File: src/rtl/fft_bfly_sequencer.sv
// Radix-2 FFT butterfly issue sequencer: walks every (stage, pair) once, delay-matches write-back.
// Optional twiddle index outputs are built when SEQ_TWIDDLE_EN is defined.
module fft_bfly_sequencer #(
    parameter int unsigned N          = 1024,
    parameter int unsigned BF_LATENCY = 4,
    localparam int unsigned LOGN      = $clog2(N),
    localparam int unsigned PW        = LOGN - 1
) (
    input  logic            clk,
    input  logic            rst,
    input  logic            start,
    input  logic            stall,
    output logic            busy,
    output logic            done,
    output logic            issue_valid,
    output logic [LOGN-1:0] stage,
    output logic [PW-1:0]   pair_id,
    output logic            wr_en,
    output logic [LOGN-1:0] wr_stage,
    output logic [PW-1:0]   wr_pair_id
`ifdef SEQ_TWIDDLE_EN
    ,
    output logic [PW-1:0]   tw_idx,
    output logic            tw_valid
`endif
);

    localparam int unsigned     LAT        = BF_LATENCY;
    localparam logic [LOGN-1:0] STAGE_LAST = LOGN'(LOGN - 1);
    localparam logic [PW-1:0]   PAIR_LAST  = '1;

    typedef enum logic [1:0] {
        S_IDLE,
        S_ISSUE,
        S_DRAIN,
        S_DONE
    } state_t;

    typedef struct packed {
        logic            v;
        logic [LOGN-1:0] s;
        logic [PW-1:0]   p;
    } wb_t;

    state_t state;
    wb_t    pipe [LAT];
    logic   pipe_pending;

`ifdef SEQ_TWIDDLE_EN
    localparam logic [PW-1:0] PAIR_ONES = '1;

    // Twiddle index keeps only the top 'stage' bits of the pair index.
    function automatic logic [PW-1:0] tw_of(input logic [LOGN-1:0] s, input logic [PW-1:0] p);
        logic [LOGN-1:0] sh;
        sh = LOGN'(PW) - s;
        return p & (PAIR_ONES << sh);
    endfunction

    assign tw_valid = issue_valid;
`endif

    // A pair still in flight anywhere except the final (currently writing) slot blocks the next stage.
    always_comb begin
        pipe_pending = 1'b0;
        for (int i = 0; i + 1 < int'(LAT); i++) begin
            pipe_pending = pipe_pending | pipe[i].v;
        end
    end

    // Write-back delay line; free-running so stall never skews write timing.
    always_ff @(posedge clk or posedge rst) begin
        if (rst) begin
            for (int i = 0; i < int'(LAT); i++) begin
                pipe[i] <= '0;
            end
        end else begin
            pipe[0] <= {issue_valid, stage, pair_id};
            for (int i = 1; i < int'(LAT); i++) begin
                pipe[i] <= pipe[i-1];
            end
        end
    end

    assign wr_en      = pipe[LAT-1].v;
    assign wr_stage   = pipe[LAT-1].s;
    assign wr_pair_id = pipe[LAT-1].p;

    always_ff @(posedge clk or posedge rst) begin
        if (rst) begin
            state       <= S_IDLE;
            stage       <= '0;
            pair_id     <= '0;
            issue_valid <= 1'b0;
            busy        <= 1'b0;
            done        <= 1'b0;
`ifdef SEQ_TWIDDLE_EN
            tw_idx      <= '0;
`endif
        end else begin
            done <= 1'b0;
            case (state)
                S_IDLE: begin
                    if (start) begin
                        state       <= S_ISSUE;
                        stage       <= '0;
                        pair_id     <= '0;
                        issue_valid <= 1'b1;
                        busy        <= 1'b1;
`ifdef SEQ_TWIDDLE_EN
                        tw_idx      <= '0;
`endif
                    end
                end
                S_ISSUE: begin
                    if (issue_valid && pair_id == PAIR_LAST) begin
                        state       <= S_DRAIN;
                        pair_id     <= '0;
                        issue_valid <= 1'b0;
`ifdef SEQ_TWIDDLE_EN
                        tw_idx      <= '0;
`endif
                    end else begin
                        // The pair shown this cycle is consumed; stall only gates the next one.
                        if (issue_valid) begin
                            pair_id <= pair_id + 1'b1;
`ifdef SEQ_TWIDDLE_EN
                            tw_idx  <= tw_of(stage, PW'(pair_id + 1'b1));
`endif
                        end
                        issue_valid <= ~stall;
                    end
                end
                S_DRAIN: begin
                    if (!pipe_pending) begin
                        if (stage == STAGE_LAST) begin
                            state <= S_DONE;
                            done  <= 1'b1;
                            busy  <= 1'b0;
                        end else begin
                            state       <= S_ISSUE;
                            stage       <= stage + 1'b1;
                            issue_valid <= 1'b1;
`ifdef SEQ_TWIDDLE_EN
                            tw_idx      <= '0;
`endif
                        end
                    end
                end
                S_DONE: begin
                    state <= S_IDLE;
                end
                default: begin
                    state <= S_IDLE;
                end
            endcase
        end
    end

endmodule

File: config.mk
export PLATFORM = asap7
export DESIGN_NAME = fft_bfly_sequencer
export DESIGN_NICKNAME = d
export VERILOG_FILES = /design/src/rtl/fft_bfly_sequencer.sv
export SDC_FILE = /design/constraint.sdc
export NUM_CORES = 1
export LEC_CHECK = 0
export BUFFER_PORTS_ARGS = -buffer_cell BUFx2_ASAP7_75t_R
export CAP_MARGIN = 5
export CORE_ASPECT_RATIO = 0.5
export CORE_MARGIN = 2.5
export CORE_UTILIZATION = 53
export CORNER = BC
export CTS_CLUSTER_SIZE = 20
export DETAILED_ROUTE_END_ITERATION = 8
export PLACE_DENSITY_LB_ADDON = 0.08
export SYNTH_ARGS = -nofsm -noshare
export SYNTH_HDL_FRONTEND = slang
export SYNTH_SLANG_ARGS = --single-unit
File: constraint.sdc
# times in ps, capacitances in fF
create_clock -name clk -period 200 [get_ports clk]
set_input_delay 10 -clock clk [delete_from_list [all_inputs] [get_ports clk]]
set_output_delay 10 -clock clk [all_outputs]
set_load 1 [all_outputs]
# [Word-level counts from Yosys, hierarchy flattened]
# Index checks and enable logic that the tools add are counted.
[word_totals] reg_bits=104 out_inout_bits=42 wordCells=68
[classes] n_reduce_logical=10 n_addsub=2 n_bitwise=3 mux=24 eq_ne=11
[op_table] op="$mux W10" n=3
[op_table] op="$mux W9" n=3
[op_table] op="$pmux W10 S2" n=1
[op_table] op="$pmux W9 S2" n=1
[op_table] op="$reduce_and A4 Y1" n=3
[op_table] op="$add A10 B1 Y10 const B" n=1
[op_table] op="$eq A10 B4 Y1 const B" n=1
[op_table] op="$ne A2 B2 Y1 const B" n=5
[op_table] op="$add A9 B1 Y9 const B" n=1
[op_table] op="$eq A9 B9 Y1 const B" n=1
[op_table] op="$mux W1" n=9
[op_table] op="$mux W2" n=4
[op_table] op="$pmux W2 S4" n=1
[op_table] op="$reduce_and A3 Y1" n=2
[op_table] op="$eq A2 B2 Y1 const B" n=2
[op_table] op="$reduce_bool A2 Y1" n=2
[op_table] op="$ne A3 B3 Y1 const B" n=1
[op_table] op="$pmux W1 S3" n=1
[op_table] op="$reduce_bool A3 Y1" n=1
[op_table] op="$eq A2 B1 Y1 const B" n=1
[op_table] op="$logic_not A2 Y1" n=1
[op_table] op="$or A1 B1 Y1" n=2
[op_table] op="$pmux W1 S2" n=1
[op_table] op="$logic_and A1 B1 Y1" n=1
[op_table] op="$not A1 Y1" n=1

# [Logic depth before layout (Yosys ltp)]
# Gate-level depths: netlist (run 1).
[depth] depth_word=4 depth_mapped=6

# [Worst setup path after synthesis (run 1)]
# OpenSTA, ideal clock, no wires.
[synth_path] kind="flip-flop to flip-flop" startpoint="register pair_id[0]" endpoint="register issue_valid" slack_ps=-1.9 required_ps=193.9 arrival_ps=195.8 setup_ps=6.1 path_stages_with_launch=6 cell_sequence="DFFASRHQNx1 > OR3x2 > OR5x1 > OR4x1 > AND2x2 > OA33x2"
[synth_between] elab_chain_len=4
[synth_lines] element="from (decl)" line="17" text="output logic [PW-1:0] pair_id,"
[synth_lines] element="from (signal assigned)" line="125" text="pair_id <= pair_id + 1'b1;"
[synth_lines] element="$eq A9 B9 Y1" line="115" text="if (issue_valid && pair_id == PAIR_LAST) begin"
[synth_lines] element="$logic_and A1 B1 Y1" line="115"
[synth_lines] element="$mux W1" line="115"
[synth_lines] element="$pmux W1 S3" line="101" text="case (state)"
[synth_lines] element="to (signal assigned)" line="130" text="issue_valid <= ~stall;"
[synth_lines] element="to (decl)" line="15" text="output logic issue_valid,"
# Every way passes these cells.
# A chain may end at the register's enable or synchronous reset.

# [Worst setup path in the final report (run 1)]
[layout_path] startpoint="register pair_id[1]" endpoint="register issue_valid"
# The elaborated chain is that of the path after synthesis.

==> metrics.txt, run 1 <==
Psw 433 uW; First-pass DRT Iterations 2; worst-path cell chain OR3x2 -> OR5x1 -> OR4x1 -> AND2x2 -> OA33x2; min-delay worst type input port to async pin; RSZ-0062 raised after global routing false; post-DR wirelength/cell 1.52 um; Clock Sink Count 104; post-route minimum period 195 ps; Layout Skew 3.86 ps; routed wire length 829 um; Period Utilization, post-route 97.3%; first-pass GRT wire length 1390 um; post-route ant nets 0; Syn Std Cell Area 55.6 um2; Synth area leader DFFASRHQNx1; #FFs+latches synth 104; CP Launch Point pair_id[1]; DIE WIDTH 19.5 um; power share of the clock group 33.7%; HPWL after detailed placement 634 um; placed insts 523; Fin. Hold Viols 0; RR Startpoint pair_id[1]; peak fanout along the critical path 3; htree depth 3; largest net degree at the start of global routing 38; die area 238 um2; total core area 101 um2; peak supply drop 0.00638 V; sequential cell fraction of total power 49.7%; CTS Buffer Depth 2; switching share of power 31.3%; share of the synthesized area in the top cell type 70.9%; diodes inserted 0; Worst-Margin Slew 67.1 ps; port bufs 45; Chip Height 12.2 um; YS warnings 1; Achievable Freq 5.14 GHz; Crit Path Class flop to flop; status completed; static leakage 26.7 nW; Total GRT Usage 4.44%; CTS Root Cell BUFx4; Buf+Inv Stages, Crit Path 0; row cnt 26; Worst setup EP type flop; CP top delay family simple AND/OR/NAND/NOR gates; Power per Cell Area 20600 nW/um2; NumNets Final 493; I/O pins 46; Max Cap Viol 0; share of cells above drive strength 1 22.5%; hold_ws 5.93 ps; grt ovf 0; Setup Viol. Count Final 0; CTS tree done; final non-filler cell total 546; Syn Inst Count 330; P_int 951 uW; Crit path largest cell delay 48 ps; design area 67.3 um2; highest-count cells in the layout ignoring fill and taps 107 x INVx1, 104 x DFFASRHQNx1, 104 x TIEHIx1, 50 x BUFx2, 17 x BUFx3; Reg clk slew, reported paths 22 ps; Yosys cell types 32; Final Slew Violations 0; Post-Place Cell Area 64.6 um2; syn_area_per_cell 0.168 um2; sequential cell area fraction in the yosys report 70.9%; vias in the first global route 2939; via density per instance 5.66; most common cell after layout, fill and taps aside INVx1; startpoint types flop; Slew HR 79.0%; Clock Latency Late Sink 49 ps; DR iter-0 viols 102; Slowest-stage cell, CP DFFASRHQNx1; fin util 66.5%; post_cts resized 0; largest cells by area after synthesis DFFASRHQNx1 71%, INVx1 8.5%, BUFx2 2.8%; growth of design area from synthesis to finish 21.1%; Critical Path RT 244 ps; via count 3088; combinational share of power 16.6%; DRC viols 0; GPL Wtd Cong 0.526; TritonCTS Buffers 9; Starting Density 54.9%; Critical Path AT 239 ps
synth_stat cells, drive strengths merged:
cell type,number
INV,109
DFFASRHQN,104
BUF,23
AO21,13
AND3,9
NAND2,9
OR3,9
AND2,8
OA21,6
NOR2,5
AND4,4
OAI21,4
OR2,4
AO32,3
OR4,3
XNOR2,3
AOI211,2
OAI22,2
OR5,2
AO221,1
AO22,1
AOI21,1
NAND3,1
NOR3,1
OA31,1
OA33,1
TIEHI,1
logic make-up after synthesis:
| family | after synthesis | synth area share, % |
|---|---|---|
| buf+inv | 132 | 11.7 |
| flops | 104 | 70.9 |
| simple gates | 55 | 9.31 |
| compound gates | 35 | 7.14 |
| xor+xnor | 3 | 0.866 |
| other cells | 1 | 0.0787 |
through the flow:
step / worst slack (ps) / total power [mW] / TNS [ps]
floorplan: -0.824 / 0.874 / -0.824
global placement: 10.1 / 0.931 / 0
detailed placement: 7.21 / 0.937 / 0
CTS: 2.09 / 1.40 / 0
global route: 1.65 / 1.44 / 0
finish: 5.42 / 1.38 / 0
final timing paths:
kind / to / slack (ps) / cells after the start
setup / recovery: issue_valid / 5 / 5
hold / removal: pipe[31] / 6 / 5
setup reg to reg: issue_valid / 5 / 5
hold reg to reg: pipe[43] / 28 / 1
max in group asynchronous: pipe[28] / 167 / 5
min in group clk: busy / 8 / 5
per-layer routing:
layer  GRT usage (%)  routed length [um]
M7                 0                   0
M5              1.13                  21
M2              9.14                 289
M3              9.11                 435
M4              2.24                  82
M6                 0                   0
area by class of cell:
type	instances	area, um2
well taps	52	1.52
multi-input cells	93	9.62
flip-flops and latches	104	39.4
repair buffers	68	5.28
tie cells	104	4.55
clock inverters	4	0.612
fillers	544	33.9
clock buffers	12	1.50
inverters	109	4.80
worst register-to-register path, stage by stage (launching register included):
cell and delay (ps):
DFFASRHQNx1 48, OR3x2 28, OR5x1 39, OR4x1 31, AND2x2 16, OA33x2 27
power groups by stage:
stage               Sequential, mW  Combinational (mW)  Clock [mW]
floorplan                    0.705               0.168           0
global placement             0.705               0.226           0
detailed placement           0.706               0.231           0
CTS                          0.688               0.234       0.474
global route                 0.693               0.248       0.495
finish                       0.688               0.230       0.466
state kept, by name, summed over array words and instances (netlist names):
signal,flops
busy,1
done,1
issue_valid,1
pair_id,9
pipe,60
stage,10
state,2
wr_en,1
wr_pair_id,9
wr_stage,10
what timing repair did:
item	CTS	global route
hold endpoints to repair	21	0
hold buffers	5	0
setup buffers	0	2
setup endpoints to repair	0	1
Power figures use the tool's default switching activity.
==> run 2, diff against run 1 <==
--- a/config.mk
+++ b/config.mk
@@ -5,14 +5,14 @@
 export SDC_FILE = /design/constraint.sdc
 export NUM_CORES = 1
 export LEC_CHECK = 0
-export BUFFER_PORTS_ARGS = -buffer_cell BUFx2_ASAP7_75t_R
 export CAP_MARGIN = 5
 export CORE_ASPECT_RATIO = 0.5
 export CORE_MARGIN = 2.5
-export CORE_UTILIZATION = 53
+export CORE_UTILIZATION = 56
 export CORNER = BC
 export CTS_CLUSTER_SIZE = 20
 export DETAILED_ROUTE_END_ITERATION = 8
+export DONT_BUFFER_PORTS = 1
 export PLACE_DENSITY_LB_ADDON = 0.08
 export SYNTH_ARGS = -nofsm -noshare
 export SYNTH_HDL_FRONTEND = slang
==> metrics.txt, run 2 (synthesized netlist as in run 1, its figures left out) <==
post-route ant nets 0; Critical Path End issue_valid; RSZ-0062 raised after global routing false; Worst setup EP type flop; routed wire length 833 um; total core area 94.8 um2; CTS tree done; highest routed layer M5; first-pass GRT wire length 1380 um; Worst-Margin Slew 78.1 ps; Setup Viol. Count Final 0; Psw 452 uW; fin util 68.0%; GPL Wtd Cong 0.516; worst-path cell chain OR3x2 -> OR5x1 -> OR4x1 -> AND2x2 -> OA33x2; DRT M2 WL 280 um; Slew HR 75.6%; Layout Skew 4.48 ps; Final Slew Violations 0; CTS Buffer Depth 2; Clock Sink Count 104; status completed; NumNets Final 454; post-DR wirelength/cell 1.65 um; CTS Root Cell BUFx4; Reg2Reg Setup Slack 6 ps; Max Cap Viol 0; post-route minimum period 194 ps; M4 routed WL 92 um; largest net degree at the start of global routing 45; CP Launch Point pair_id[0]; power share of the clock group 32.8%; port bufs 0; Slowest-stage cell, CP DFFASRHQNx1; growth of design area from synthesis to finish 15.9%; die area 230 um2; Total GRT Usage 4.63%; Reg clk slew, reported paths 24 ps; share of cells above drive strength 1 15.8%; most common cell after layout, fill and taps aside INVx1; via density per instance 5.84; vias in the first global route 2771; via count 2949; Top reg by flops pipe; diodes inserted 0; sequential cell fraction of total power 52.4%; TritonCTS Buffers 9; row cnt 25; Chip Height 12.0 um; Achievable Freq 5.15 GHz; Clock Latency Late Sink 51 ps; peak supply drop 0.00586 V; P_int 863 uW; First-pass DRT Iterations 4; Critical Path RT 245 ps; R2R depth 5; min-delay worst type input port to async pin; switching share of power 34.4%; Period Utilization, post-route 97.0%; static leakage 24.3 nW; RR Startpoint pair_id[0]; DIE WIDTH 19.1 um; grt ovf 0; Power per Cell Area 20400 nW/um2; combinational share of power 14.8%; htree depth 3; highest-count cells in the layout ignoring fill and taps 107 x INVx1, 104 x DFFASRHQNx1, 104 x TIEHIx1, 18 x BUFx3, 13 x AO21x1; M3 WL 433 um; RR Endpoint issue_valid; HPWL after detailed placement 637 um; Fin. Hold Viols 0; startpoint types flop; Starting Density 58.6%; max reg flops 60; Crit path largest cell delay 47 ps; DRC viols 0; Total Power 1.32 mW; I/O pins 46; DR iter-0 viols 82; Crit Path Class flop to flop; peak fanout along the critical path 3; Critical Path AT 239 ps
==> run 2: stage by stage <==
step	std cells	area, um2	hold WS, ps	setup slack [ps]	TNS, ps
after floorplan	433	60.1	27.2	-0.824	-0.824
after global placement	477	61.5	9.73	9.52	0
after detailed placement	477	61.5	10.4	4.37	0
after CTS	502	64.2	5.74	2.69	0
after global routing	505	64.4	3.67	3.17	0
final	505	64.4	0.632	5.94	0
==> run 2: layout make-up <==
type | instances | area [um2]
tap | 50 | 1.46
fill | 493 | 30.3
inverter | 109 | 4.80
clock inverter | 7 | 1.15
timing repair buffer | 29 | 2.52
tie | 104 | 4.55
sequential | 104 | 39.4
clock buffer | 9 | 0.919
multi-input combinational | 93 | 9.62
==> run 2: critical path, delay by kind of cell (launching register included) <==
family	cells	cell delay [ps]
compound gates	1	27
flops	1	47
simple gates	4	114
==> run 2: power groups by stage <==
stage	logic (mW)	clock network [mW]	registers, mW
floorplan	0.168	0	0.705
global placement	0.183	0	0.706
detailed placement	0.187	0	0.708
CTS	0.192	0.436	0.690
global route	0.212	0.460	0.694
finish	0.195	0.431	0.689
==> run 2: worst min path at each step <==
stage	from	end	cells past startpoint	slack, ps
floorplan	start	busy	2	27
global placement	rst	wr_stage[9]	1	10
detailed placement	rst	wr_stage[9]	1	10
CTS	rst	wr_stage[8]	5	6
global route	rst	wr_stage[3]	5	4
finish	rst	pipe[49]	5	0.6
==> run 2: timing repair <==
| action | CTS | global route |
|---|---|---|
| setup buffers | 0 | 3 |
| hold buffers | 9 | 0 |
| setup endpoints to repair | 0 | 2 |
| endpoints found under the hold margin | 117 | 0 |
| resized for setup | 0 | 0 |
==> run 2: routing by layer <==
layer / global-route usage (%) / vias to the layer above
M1: - / 1088
M5: 1.32 / 0
M2: 8.92 / 1672
M4: 2.75 / 37
M3: 9.56 / 152
M7: 0 / -
M6: 0 / 0
==> run 3, diff against run 2 <==
==> constraint.sdc (replaced) <==
# times in ps, capacitances in fF
create_clock -name clk -period 170 [get_ports clk]
set_input_delay 8.5 -clock clk [delete_from_list [all_inputs] [get_ports clk]]
set_output_delay 8.5 -clock clk [all_outputs]
set_load 1 [all_outputs]
==> metrics.txt, run 3 (synthesized netlist as in run 1, its figures left out) <==
Fin. Hold Viols 0; Top reg by flops pipe; Total Power 1.58 mW; CTS Buffer Depth 2; growth of design area from synthesis to finish 20.5%; Period Utilization, post-route 108%; via density per instance 5.68; share of cells above drive strength 1 20.6%; CP top delay family simple AND/OR/NAND/NOR gates; most common cell after layout, fill and taps aside INVx1; Worst-Margin Slew 202 ps; NumNets Final 474; Clock Sink Count 104; multi-input logic area 10.3 um2; max reg flops 60; peak fanout along the critical path 3; failing checks setup timing; Critical Path End issue_valid; Total GRT Usage 4.69%; die area 230 um2; DR iter-0 viols 64; Setup Viol. Count Final 8; I/O pins 46; RR Endpoint issue_valid; DIE WIDTH 19.1 um; diodes inserted 0; design area 67.0 um2; post-route ant nets 0; Max Cap Viol 0; peak supply drop 0.00663 V; routed wire length 868 um; static leakage 27.9 nW; vias in the first global route 2860; Chip Height 12.0 um; Crit path largest cell delay 46 ps; status finished, violations left; FILL cells 468; Slowest-stage cell, CP DFFASRHQNx1; First-pass DRT Iterations 4; TritonCTS Buffers 9; CTS Root Cell BUFx4; row cnt 25; Critical Path AT 228 ps; Achievable Freq 5.45 GHz; Starting Density 58.6%; Clock Latency Late Sink 49 ps; setup ws final -13.5 ps; Buf+Inv Stages, Crit Path 0; Critical Path RT 215 ps; RR Startpoint pair_id[2]; min-delay worst type input port to async pin; GPL Wtd Cong 0.545; htree depth 3; CTS tree done; R2R depth 5; hold_ws 2.50 ps; grt ovf 0; Crit Path Class flop to flop; Post-Place Cell Area 63.0 um2; setup TNS -41.7 ps; worst-path cell chain OR3x2 -> OR5x1 -> OR4x1 -> AND2x2 -> OA33x2; CP Launch Point pair_id[2]; total core area 94.8 um2; first-pass GRT wire length 1390 um; RSZ-0062 raised after global routing true; startpoint types flop; Final Slew Violations 0; Critical Path Stages 5; Layout Skew 3.62 ps; Reg2Reg Setup Slack -14 ps; FF+latch area 39.4 um2; highest-count cells in the layout ignoring fill and taps 107 x INVx1, 104 x DFFASRHQNx1, 104 x TIEHIx1, 33 x BUFx3; port bufs 0; Reg clk slew, reported paths 24 ps; post-route minimum period 184 ps; DRC viols 0; Slew HR 36.8%; Worst setup EP type flop; post-DR wirelength/cell 1.65 um; largest net degree at the start of global routing 60; Power per Cell Area 23600 nW/um2; HPWL after detailed placement 643 um; via count 2984
## run 3: power by group
| part | internal, mW | switching, mW | total (mW) |
|---|---|---|---|
| Combinational | 0.102 | 0.153 | 0.255 |
| Sequential | 0.763 | 0.0432 | 0.806 |
| Clock | 0.209 | 0.311 | 0.519 |
| Total | 1.07 | 0.507 | 1.58 |
## run 3: tightest hold or removal path, stage by stage
cell,delay [ps]
BUFx2,10
BUFx2,12
BUFx2,13
INVx2,4
BUFx2,13
BUFx6f,13
## run 3: layout make-up
class,count,share of cell area [%]
Tie cell,104,6.79
Inverter,109,7.23
Clock buffer,12,2.00
Clock inverter,4,0.958
Timing Repair Buffer,49,6.60
Multi-Input combinational cell,93,15.4
Tap cell,50,2.18
Sequential cell,104,58.9
## run 3: stage by stage
step,utilization (%),cells,setup WS (ps)
2_1_floorplan,-,433,-24.1
3_3_place_gp,66.4,489,-12.3
5_1_grt,70.6,525,-18.1
3_5_place_dp,66.4,489,-15.9
6_report,70.6,525,-13.5
4_1_cts,69.9,521,-12.5
## run 3: per-layer routing
layer  track usage (%)  wire, um
M2                8.80       273
M3                10.2       469
M4                2.64       105
M5                1.06        20
M6                   0         0
M7                   0         0
## run 3: worst min-delay path by stage
stage	to	slack [ps]	cells past startpoint
final	pipe[76]	2	6
after CTS	issue_valid	-14	3
after global routing	pipe[76]	3	6
after global placement	wr_stage[0]	25	2
after detailed placement	wr_stage[0]	24	2
after floorplan	busy	18	2
## run 3: timing repair
action	CTS	global route
resized for setup	1	6
setup buffers	8	2
endpoints found under the setup margin	18	14
cloned	0	0
hold endpoints to repair	113	3
hold buffers	8	3
pin swaps	7	12
